File: src/rtl/engine2vga_writer.sv
`default_nettype none
// ============================================================================
// Module   : engine2vga_writer
// Function : Collects Mandelbrot engine results through a small FIFO, maps
//            each (x, y, iter) to a frame-buffer address and colour index,
//            and drives the VGA frame-buffer write port. Also provides a
//            hardware clear-screen sweep and end-of-frame pulse.
// Revision : 1.0 - initial release
// ============================================================================
module engine2vga_writer #(
  parameter int H_RES      = 640,
  parameter int V_RES      = 480,
  parameter int ITER_W     = 16,
  parameter int FIFO_DEPTH = 4
) (
  input  logic              clk_iCLK,
  input  logic              iRST,
  input  logic              iPix_valid,
  output logic              oPix_ready,
  input  logic [9:0]        iPix_x,
  input  logic [8:0]        iPix_y,
  input  logic [ITER_W-1:0] iPix_iter,
  input  logic [ITER_W-1:0] iMax_iter,
  input  logic              iClear,
  output logic [7:0]        writedata_oDATA,
  output logic [18:0]       address_oADDR,
  output logic              write_oWR_en,
  output logic              oBusy,
  output logic              oFrame_done,
  output logic [15:0]       oDrop_cnt
);

  localparam int AW = $clog2(FIFO_DEPTH);
  localparam int DW = 10 + 9 + ITER_W;

  localparam logic [AW:0]   C_DEPTH    = (AW+1)'(FIFO_DEPTH);
  localparam logic [9:0]    C_H_RES    = 10'(H_RES);
  localparam logic [8:0]    C_V_RES    = 9'(V_RES);
  localparam logic [18:0]   C_LAST_PIX = 19'(H_RES * V_RES - 1);
  localparam logic [15:0]   C_DROP_MAX = 16'hFFFF;

  typedef enum logic [1:0] {
    ST_RUN   = 2'd0,
    ST_DRAIN = 2'd1,
    ST_CLEAR = 2'd2
  } state_t;

  state_t         r_state;

  // Input FIFO storage and bookkeeping
  logic [DW-1:0]  r_mem [FIFO_DEPTH];
  logic [AW-1:0]  r_wr_ptr;
  logic [AW-1:0]  r_rd_ptr;
  logic [AW:0]    r_count;

  // Output stage and control registers
  logic           r_wr_en;
  logic [18:0]    r_addr;
  logic [7:0]     r_data;
  logic           r_frame_done;
  logic [15:0]    r_drop_cnt;
  logic [18:0]    r_pix_cnt;
  logic [18:0]    r_clr_addr;
  logic           r_clr_last;

  logic           w_full;
  logic           w_empty;
  logic           w_push;
  logic           w_pop;
  logic [DW-1:0]  w_head;
  logic [9:0]     w_x;
  logic [8:0]     w_y;
  logic [ITER_W-1:0] w_iter;
  logic           w_in_range;
  logic [18:0]    w_addr;
  logic [7:0]     w_index;

  assign w_full  = (r_count == C_DEPTH);
  assign w_empty = (r_count == '0);

  // Ready only from registered state; the final clear strobe cycle still
  // counts as part of the sweep, so acceptance resumes one cycle later.
  assign oPix_ready = (r_state == ST_RUN) && !w_full && !r_clr_last;

  assign w_push = iPix_valid && oPix_ready;
  assign w_pop  = (r_state != ST_CLEAR) && !w_empty;

  assign w_head = r_mem[r_rd_ptr];
  assign w_x    = w_head[DW-1 -: 10];
  assign w_y    = w_head[DW-11 -: 9];
  assign w_iter = w_head[ITER_W-1:0];

  assign w_in_range = (w_x < C_H_RES) && (w_y < C_V_RES);

  // Row stride of 640 as y*512 + y*128 + x, all at 19 bits
  assign w_addr = {1'b0, w_y, 9'b0} + {3'b0, w_y, 7'b0} + {9'b0, w_x};

  // Colour index 0 is reserved for points inside the set
  always_comb begin
    w_index = 8'h00;
    if (w_iter >= iMax_iter)
      w_index = 8'h00;
    else if (w_iter[7:0] == 8'h00)
      w_index = 8'h01;
    else
      w_index = w_iter[7:0];
  end

  // FIFO storage write; contents need no reset because pointers qualify them
  always_ff @(posedge clk_iCLK) begin
    if (w_push)
      r_mem[r_wr_ptr] <= {iPix_x, iPix_y, iPix_iter};
  end

  // FIFO pointer and occupancy tracking
  always_ff @(posedge clk_iCLK or posedge iRST) begin
    if (iRST) begin
      r_wr_ptr <= '0;
      r_rd_ptr <= '0;
      r_count  <= '0;
    end else begin
      if (w_push)
        r_wr_ptr <= r_wr_ptr + 1'b1;
      if (w_pop)
        r_rd_ptr <= r_rd_ptr + 1'b1;
      case ({w_push, w_pop})
        2'b10:   r_count <= r_count + 1'b1;
        2'b01:   r_count <= r_count - 1'b1;
        default: r_count <= r_count;
      endcase
    end
  end

  // Control FSM with registered write port, frame counter and drop counter
  always_ff @(posedge clk_iCLK or posedge iRST) begin
    if (iRST) begin
      r_state      <= ST_RUN;
      r_wr_en      <= 1'b0;
      r_addr       <= '0;
      r_data       <= '0;
      r_frame_done <= 1'b0;
      r_drop_cnt   <= '0;
      r_pix_cnt    <= '0;
      r_clr_addr   <= '0;
      r_clr_last   <= 1'b0;
    end else begin
      r_wr_en      <= 1'b0;
      r_frame_done <= 1'b0;
      r_clr_last   <= 1'b0;

      case (r_state)
        ST_RUN: begin
          if (iClear)
            r_state <= ST_DRAIN;
        end
        ST_DRAIN: begin
          // Wait until nothing is queued and the last pixel strobe is out
          if (w_empty && !r_wr_en) begin
            r_state    <= ST_CLEAR;
            r_clr_addr <= '0;
          end
        end
        ST_CLEAR: begin
          r_wr_en <= 1'b1;
          r_addr  <= r_clr_addr;
          r_data  <= 8'h00;
          if (r_clr_addr == C_LAST_PIX) begin
            r_state    <= ST_RUN;
            r_clr_addr <= '0;
            r_pix_cnt  <= '0;
            r_drop_cnt <= '0;
            r_clr_last <= 1'b1;
          end else begin
            r_clr_addr <= r_clr_addr + 1'b1;
          end
        end
        default: r_state <= ST_RUN;
      endcase

      // Pop path is active in RUN and DRAIN only
      if (w_pop) begin
        if (w_in_range) begin
          r_wr_en <= 1'b1;
          r_addr  <= w_addr;
          r_data  <= w_index;
          if (r_pix_cnt == C_LAST_PIX) begin
            r_pix_cnt    <= '0;
            r_frame_done <= 1'b1;
          end else begin
            r_pix_cnt <= r_pix_cnt + 1'b1;
          end
        end else if (r_drop_cnt != C_DROP_MAX) begin
          r_drop_cnt <= r_drop_cnt + 1'b1;
        end
      end
    end
  end

  assign write_oWR_en    = r_wr_en;
  assign address_oADDR   = r_addr;
  assign writedata_oDATA = r_data;
  assign oFrame_done     = r_frame_done;
  assign oDrop_cnt       = r_drop_cnt;
  assign oBusy           = (r_state != ST_RUN) || r_clr_last;

endmodule
`default_nettype wire
File: config.mk
export PLATFORM = asap7
export DESIGN_NAME = engine2vga_writer
export DESIGN_NICKNAME = d
export VERILOG_FILES = /design/src/rtl/engine2vga_writer.sv
export SDC_FILE = /design/constraint.sdc
export NUM_CORES = 1
export LEC_CHECK = 0
export ABC_AREA = 1
export BUFFER_PORTS_ARGS = -buffer_cell BUFx2_ASAP7_75t_R
export CAP_MARGIN = 20
export CORE_MARGIN = 1
export CORE_UTILIZATION = 45
export CORNER = TC
export CTS_CLUSTER_DIAMETER = 50
export DETAILED_ROUTE_END_ITERATION = 7
export PLACE_DENSITY_LB_ADDON = 0.1
export SYNTH_ARGS = -nofsm -noshare
export SYNTH_HDL_FRONTEND = slang
export SYNTH_SLANG_ARGS = --single-unit
export TNS_END_PERCENT = 1
File: constraint.sdc
# times in ps, capacitances in fF
create_clock -name clk_iCLK -period 520 [get_ports clk_iCLK]
set_clock_uncertainty 10 [all_clocks]
set_input_delay 78 -clock clk_iCLK [delete_from_list [all_inputs] [get_ports clk_iCLK]]
set_output_delay 78 -clock clk_iCLK [all_outputs]
set_load 10 [all_outputs]
==> impl_metrics.env, run 1 <==
export IMPL_status="finished, final reports clean"
export IMPL_cp_max_fo=25
export IMPL_cp_required_ps=591
export IMPL_setup_violations=0
export IMPL_htreeDepth=1
export IMPL_syn_avg_cell_area_um2=0.1330
export IMPL_ys_ff_latch=233
export IMPL_reg2reg_from="r_rd_ptr[0]"
export IMPL_dieHeight_um=22.07
export IMPL_slowest_delay_ps=65
export IMPL_grt_pass1_vias=11120
export IMPL_period_needed_ps=480.6
export IMPL_cp_arrival_ps=552
export IMPL_path_delay_family="compound AO/OA/AOI/OAI gates"
export IMPL_cts_sinks=233
export IMPL_vias=12080
export IMPL_finalWeightedCongestion=0.5535
export IMPL_fmax_mhz=2081
export IMPL_via_per_inst=6.784
export IMPL_rr_worst_depth=15
export IMPL_wl_m3_mm=1.703
export IMPL_die_area_um2=486.9
export IMPL_grt_ovfl_total=0
export IMPL_post_dp_hpwl_mm=2.447
export IMPL_startpoint_type="flip-flop"
export IMPL_grt_usage_pct=8.751
export IMPL_worst_pin_slew_ps=150.0
export IMPL_synth_top_area_cell="DFFHQNx1"
export IMPL_m4_length_um=205
export IMPL_ff_latch_area_um2=76.08
export IMPL_crit_slowest_cell="DFFASRHQNx1"
export IMPL_ys_types=47
export IMPL_final_area_um2=205.7
export IMPL_wl_m2_mm=1.485
export IMPL_cts_tree="built"
export IMPL_postLayoutCoreUtil_pct=51.40
export IMPL_p_total_mw=3.856
export IMPL_min_to="r_mem[1][30]"
export IMPL_portBuffers=101
export IMPL_ctsResizeCount=0
export IMPL_wl_per_cell_um=1.975
export IMPL_reg2reg_setup_slack_ps=39
export IMPL_drive_above_1_share_pct=26.45
export IMPL_postRouteAntennaNets=0
export IMPL_ios=102
export IMPL_num_nets_final=1667
export IMPL_grt_use_m3_pct=17.85
export IMPL_pwr_share_seq_pct=26.5
export IMPL_min_path_type="input pin to flip-flop"
export IMPL_slew_headroom_pct=53.13
export IMPL_placed_cell_area_um2=192.9
export IMPL_die_w_um=22.07
export IMPL_end_kind="flip-flop"
export IMPL_crit_chain="BUFx10 -> INVx11 -> OAI21x1 -> NOR2x1 -> NOR2x1 -> INVx1 -> FAx1 -> BUFx3 -> FAx1 -> AOI21x1 -> AOI21x1 -> OAI21x1 -> AOI21x1 -> AND2x4 -> OAI21x1"
export IMPL_grt_pass1_wl_mm=5.608
export IMPL_drt_first_iter_violations=217
export IMPL_power_frac_clock_pct=12.3
export IMPL_power_switching_share_pct=44.25
export IMPL_drv_cap=0
export IMPL_holdPathStages=3
export IMPL_cts_root_buf="BUFx4"
export IMPL_p_int_mw=2.150
export IMPL_ir_drop_uv=6711
export IMPL_finalCritPeriodShare_pct=92.43
export IMPL_grt_max_degree=71
export IMPL_nFillCells=2152
export IMPL_clk_pin_slew_ps=15
export IMPL_drc=0
export IMPL_crit_buf_inv=4
export IMPL_yosysWarnings=1
export IMPL_top_usage_layer="M2"
export IMPL_yosysTopAreaCellShare_pct=22.53
export IMPL_critical_path_class="flip-flop to flip-flop"
export IMPL_async_flop_share_pct=39.91
export IMPL_r2r_end="address_oADDR[16]"
export IMPL_start_util_pct=45.27
export IMPL_use_m2_pct=20.97
export IMPL_powerDensity_nw_per_um2=18740
export IMPL_final_max_slew_violation_count=0
export IMPL_n_antenna_cell=0
export IMPL_rsz0062_at_grt="no"
export IMPL_drt_total_wl_mm=3.518
export IMPL_cts_buffers=30
export IMPL_synth_seq_area_share_pct=41.99
export IMPL_synth_flop_cell="DFFHQNx1"
export IMPL_placementRows=74
export IMPL_synth_area_leaders="DFFHQNx1 23%, DFFASRHQNx1 19%, NOR2x1 8.3%"
export IMPL_clkLatencyLatePin_ps=104
export IMPL_multi_input_area_um2=91.23
export IMPL_m4_usage_pct=1.801
export IMPL_finalHoldViolations=0
export IMPL_p_comb_share_pct=61.3
export IMPL_core_area_um2=400.3
export IMPL_netlist_instances=1362
export IMPL_syn_area_um2=181.2
export IMPL_area_growth_pct=13.54
export IMPL_hp_start="iPix_x[5]"
export IMPL_firstDrtPassIters=4
export IMPL_power_leakage_nw=151.7
export IMPL_cts_buffer_depth=3
export IMPL_p_sw_mw=1.706
[logic make-up (layout without fill, tap and decap cells)]
group | count (synthesis) | in the layout | share of synthesized area [%]
AO/OA/AOI/OAI | 416 | 416 | 24.33
adder cells (fa/ha/maj) | 4 | 4 | 0.3701
flip-flops | 233 | 233 | 41.99
AND/OR/NAND/NOR | 451 | 451 | 22.44
buffers and inverters | 221 | 400 | 7.644
other | 1 | 93 | 0.02414
XOR/XNOR | 36 | 36 | 3.202
[cells in the mapped netlist (16+ instances only)]
| master | number |
|---|---|
| DFFASRHQNx1 | 93 |
| DFFHQNx1 | 140 |
| AOI21x1 | 33 |
| BUFx2 | 45 |
| OAI22x1 | 17 |
| OA21x2 | 89 |
| NOR2x1 | 172 |
| INVx1 | 150 |
| OAI21x1 | 80 |
| AND2x2 | 30 |
| AO21x1 | 157 |
| NAND2x1 | 163 |
| OR3x1 | 16 |
| XOR2x2 | 31 |
| AND3x1 | 39 |
[registers in the layout, indices dropped and copies added, names as in the netlist, 2 cells and up]
signal	count
r_count	3
r_wr_ptr	2
r_rd_ptr	2
r_state	2
oDrop_cnt	16
r_pix_cnt	19
r_clr_addr	19
r_mem	140
writedata_oDATA	8
address_oADDR	19
[through the flow]
step / std cells / hold slack, ps / setup slack (ps) / TNS, ps
CTS: 1755 / 0.1782 / 28.72 / 0
detailed placement: 1660 / 45.83 / -24.18 / -33.78
global placement: 1660 / 46.14 / -14.38 / -15.15
finish: 1781 / 8.702 / 39.35 / 0
floorplan: 1454 / 43.95 / 20.71 / 0
global route: 1781 / 0.1486 / 14.40 / 0
[power by group through the flow]
stage	clock network, mW	registers (mW)	logic (mW)
after floorplan	0	1.02	2.16
after global placement	0	1.04	2.33
after detailed placement	0	1.04	2.34
after CTS	0.481	1.02	2.37
after global routing	0.501	1.03	2.49
final	0.473	1.02	2.36
[cell type report]
| cell class | count | share of cell area, % |
|---|---|---|
| Sequential cell | 233 | 36.98 |
| Inverter | 156 | 3.494 |
| Tie cell | 93 | 1.977 |
| Tap cell | 148 | 2.098 |
| Clock inverter | 1 | 0.04961 |
| Multi-Input combinational cell | 907 | 44.34 |
| Clock buffer | 54 | 3.820 |
| Timing Repair Buffer | 189 | 7.243 |
[routing by layer]
layer	vias up	part of all wire (%)
M4	107	5.8
M3	431	48
M5	0	3.5
M6	0	0
M7	-	0
M1	4866	-
M2	6679	42
[tightest hold or removal path, cell delays in order]
cell,delay [ps]
BUFx2,16
BUFx2,21
AO21x1,21
[placed cells by master, fill, tap and decap left out, types with 5 or more instances in the layout]
master / instances
AOI22x1: 5
XOR2x2: 31
OR3x1: 16
OA21x2: 89
AO21x1: 157
TIEHIx1: 93
AO22x2: 5
AO22x1: 5
OA22x2: 5
OAI21x1: 80
DFFHQNx1: 140
INVx1: 149
NOR2x1: 172
NOR2x2: 7
AOI21x1: 33
AND3x1: 39
BUFx2: 180
AND2x2: 30
DFFASRHQNx1: 93
OAI22x1: 17
NAND2x1: 163
BUFx3: 14
AO221x1: 11
BUFx6f: 9
AO32x1: 5
BUFx8: 31
[worst max path at each step]
stage,startpoint,cells past startpoint,to,slack [ps]
global route,r_rd_ptr[1],15,address_oADDR[16],14
finish,r_rd_ptr[0],15,address_oADDR[16],39
CTS,r_rd_ptr[1],14,address_oADDR[16],29
global placement,r_rd_ptr[1],13,address_oADDR[16],-14
floorplan,r_rd_ptr[0],16,address_oADDR[16],21
detailed placement,r_rd_ptr[1],13,address_oADDR[16],-24
[what timing repair did]
| item | CTS | global route |
|---|---|---|
| endpoints found under the setup margin | 2 | 1 |
| endpoints found under the hold margin | 181 | 65 |
| pin swaps | 1 | 0 |
| setup buffers | 2 | 1 |
| hold buffers | 38 | 25 |
No activity file was read; power rests on OpenSTA's default activity.
==> run 2, diff against run 1 <==
--- a/config.mk
+++ b/config.mk
@@ -9,11 +9,12 @@
 export BUFFER_PORTS_ARGS = -buffer_cell BUFx2_ASAP7_75t_R
 export CAP_MARGIN = 20
 export CORE_MARGIN = 1
-export CORE_UTILIZATION = 45
+export CORE_UTILIZATION = 30
 export CORNER = TC
 export CTS_CLUSTER_DIAMETER = 50
 export DETAILED_ROUTE_END_ITERATION = 7
 export PLACE_DENSITY_LB_ADDON = 0.1
+export SKIP_LAST_GASP = 1
 export SYNTH_ARGS = -nofsm -noshare
 export SYNTH_HDL_FRONTEND = slang
 export SYNTH_SLANG_ARGS = --single-unit
==> constraint.sdc (replaced) <==
# times in ps, capacitances in fF
create_clock -name clk_iCLK -period 505 [get_ports clk_iCLK]
set_clock_uncertainty 10 [all_clocks]
set_input_delay 75.75 -clock clk_iCLK [delete_from_list [all_inputs] [get_ports clk_iCLK]]
set_output_delay 75.75 -clock clk_iCLK [all_outputs]
set_load 10 [all_outputs]
==> run 2 against run 1 <==
Compared with the run above:
- combinational power up 3%
- register-to-register slack worse by 12 ps
- flip-flop and latch count unchanged
- count of clock-buffer cells in the layout down 34
- design area down 2.3%
- final cell count down 2.9%
- non-clock buffer count down 55
- worst hold slack worse by 3.6 ps
- routed wire length up 11%
- total power up 2.1%
- clock power down 6.8%
- core utilization down 18 points
- critical endpoint unchanged
==> impl_metrics.env, run 2 (same netlist as run 1, synthesis figures left out) <==
export IMPL_clk_pin_slew_ps=16
export IMPL_drt_first_iter_violations=191
export IMPL_portBuffers=101
export IMPL_slew_headroom_pct=47.26
export IMPL_wl_per_cell_um=2.251
export IMPL_finalNonFillerCells=1730
export IMPL_drive_above_1_share_pct=22.58
export IMPL_num_nets_final=1598
export IMPL_grt_usage_pct=6.600
export IMPL_grt_ovfl_total=0
export IMPL_cts_buffer_depth=3
export IMPL_vias=11880
export IMPL_cts_tree="built"
export IMPL_critical_path_class="flip-flop to flip-flop"
export IMPL_n_antenna_cell=0
export IMPL_ios=102
export IMPL_die_w_um=26.58
export IMPL_placementRows=90
export IMPL_dp_cells=1699
export IMPL_dieHeight_um=26.58
export IMPL_drv_cap=0
export IMPL_grt_pass1_wl_mm=5.961
export IMPL_cp_arrival_ps=532
export IMPL_start_util_pct=30.42
export IMPL_nFillCells=2922
export IMPL_drc=0
export IMPL_drt_total_wl_mm=3.894
export IMPL_rsz0062_at_grt="no"
export IMPL_pre_cts_ws_ps=-37.22
export IMPL_powerDensity_nw_per_um2=19590
export IMPL_min_path_type="input pin to flip-flop"
export IMPL_htreeDepth=1
export IMPL_ir_drop_uv=4503
export IMPL_post_dp_hpwl_mm=2.803
export IMPL_end_kind="flip-flop"
export IMPL_power_leakage_nw=147.2
export IMPL_final_common_cell="NOR2x1"
export IMPL_postLayoutCoreUtil_pct=33.72
export IMPL_cp_max_fo=24
export IMPL_finalWeightedCongestion=0.5343
export IMPL_most_common_layout_cells="171 x NOR2x1, 163 x NAND2x1, 157 x AO21x1"
export IMPL_status="finished, final reports clean"
export IMPL_p_total_mw=3.935
export IMPL_final_max_slew_violation_count=0
export IMPL_via_per_inst=6.867
export IMPL_grt_max_degree=71
export IMPL_core_area_um2=595.7
export IMPL_period_needed_ps=477.8
export IMPL_finalWorstSetupSlack_ps=27.18
export IMPL_setup_violations=0
export IMPL_finalHoldViolations=0
export IMPL_firstDrtPassIters=3
export IMPL_worst_pin_slew_ps=168.8
export IMPL_cts_buffers=16
export IMPL_largest_reg_flops=140
export IMPL_largest_register="r_mem"
export IMPL_cts_root_buf="BUFx8"
export IMPL_whs_ps=5.118
export IMPL_startpoint_type="flip-flop"
export IMPL_finalCritPeriodShare_pct=94.62
export IMPL_grt_pass1_vias=10820
export IMPL_die_area_um2=706.3
export IMPL_fmax_mhz=2093
export IMPL_clkLatencyLatePin_ps=86
export IMPL_area_growth_pct=10.88
export IMPL_cp_required_ps=559
export IMPL_postRouteAntennaNets=0
export IMPL_cts_sinks=233
run 2: final timing paths:
kind                                    from                  to  slack (ps)  cells past startpoint
worst min register to register  oDrop_cnt[2]        oDrop_cnt[2]          46                      1
max in group asynchronous               iRST  writedata_oDATA[1]         359                      3
min in group asynchronous               iRST        write_oWR_en           8                      2
worst max-delay path             r_rd_ptr[0]   address_oADDR[16]          27                     14
worst min-delay path                  iClear          r_state[0]           5                      2
worst max register to register   r_rd_ptr[0]   address_oADDR[16]          27                     14
run 2: stage by stage:
step | TNS, ps | cell area (um^2)
floorplan | 0 | 185.2
global placement | -57.21 | 194.4
detailed placement | -82.51 | 194.4
CTS | -0.7068 | 200.5
global route | 0 | 200.9
finish | 0 | 200.9
run 2: what timing repair did:
item                                   4_1_cts  5_1_grt
pin swaps                                    1        0
setup buffers                                1        1
setup endpoints to repair                    9       11
endpoints found under the hold margin        0        2
gates resized for setup                      0        2
hold buffers                                 0        2
run 2: area by class of cell:
class	count	area [um^2]	share of cell area, %
multi-input combinational	907	91.29	45.44
tie	93	4.068	2.025
clock buffer	20	5.453	2.714
inverter	156	7.188	3.578
clock inverter	7	0.5832	0.2903
tap	180	5.249	2.612
timing repair buffer	134	11.01	5.479
sequential	233	76.08	37.87
run 2: power by group:
| part | internal (mW) | switching, mW |
|---|---|---|
| clock network | 0.232 | 0.209 |
| registers | 0.897 | 0.155 |
| logic | 1.03 | 1.42 |
| total | 2.15 | 1.78 |
run 2: layer usage:
metal	GRT usage (%)	up-vias	wire length (um)
M1	-	4713	-
M2	15.91	6752	1736
M3	13.47	326	1884
M4	1.487	89	171
M5	1.177	0	101
M6	0	0	0
M7	0	-	0
run 2: critical path, cell delays in order, from the launching register on:
cell	delay, ps
DFFASRHQNx1	65
BUFx6f	35
INVx11	22
BUFx4f	37
OAI21x1	23
OAI22x1	29
XOR2x2	37
NOR2x1	21
FAx1	32
AOI21x1	25
AOI21x1	18
OAI21x1	28
AOI21x1	19
AND2x4	23
OAI21x1	10
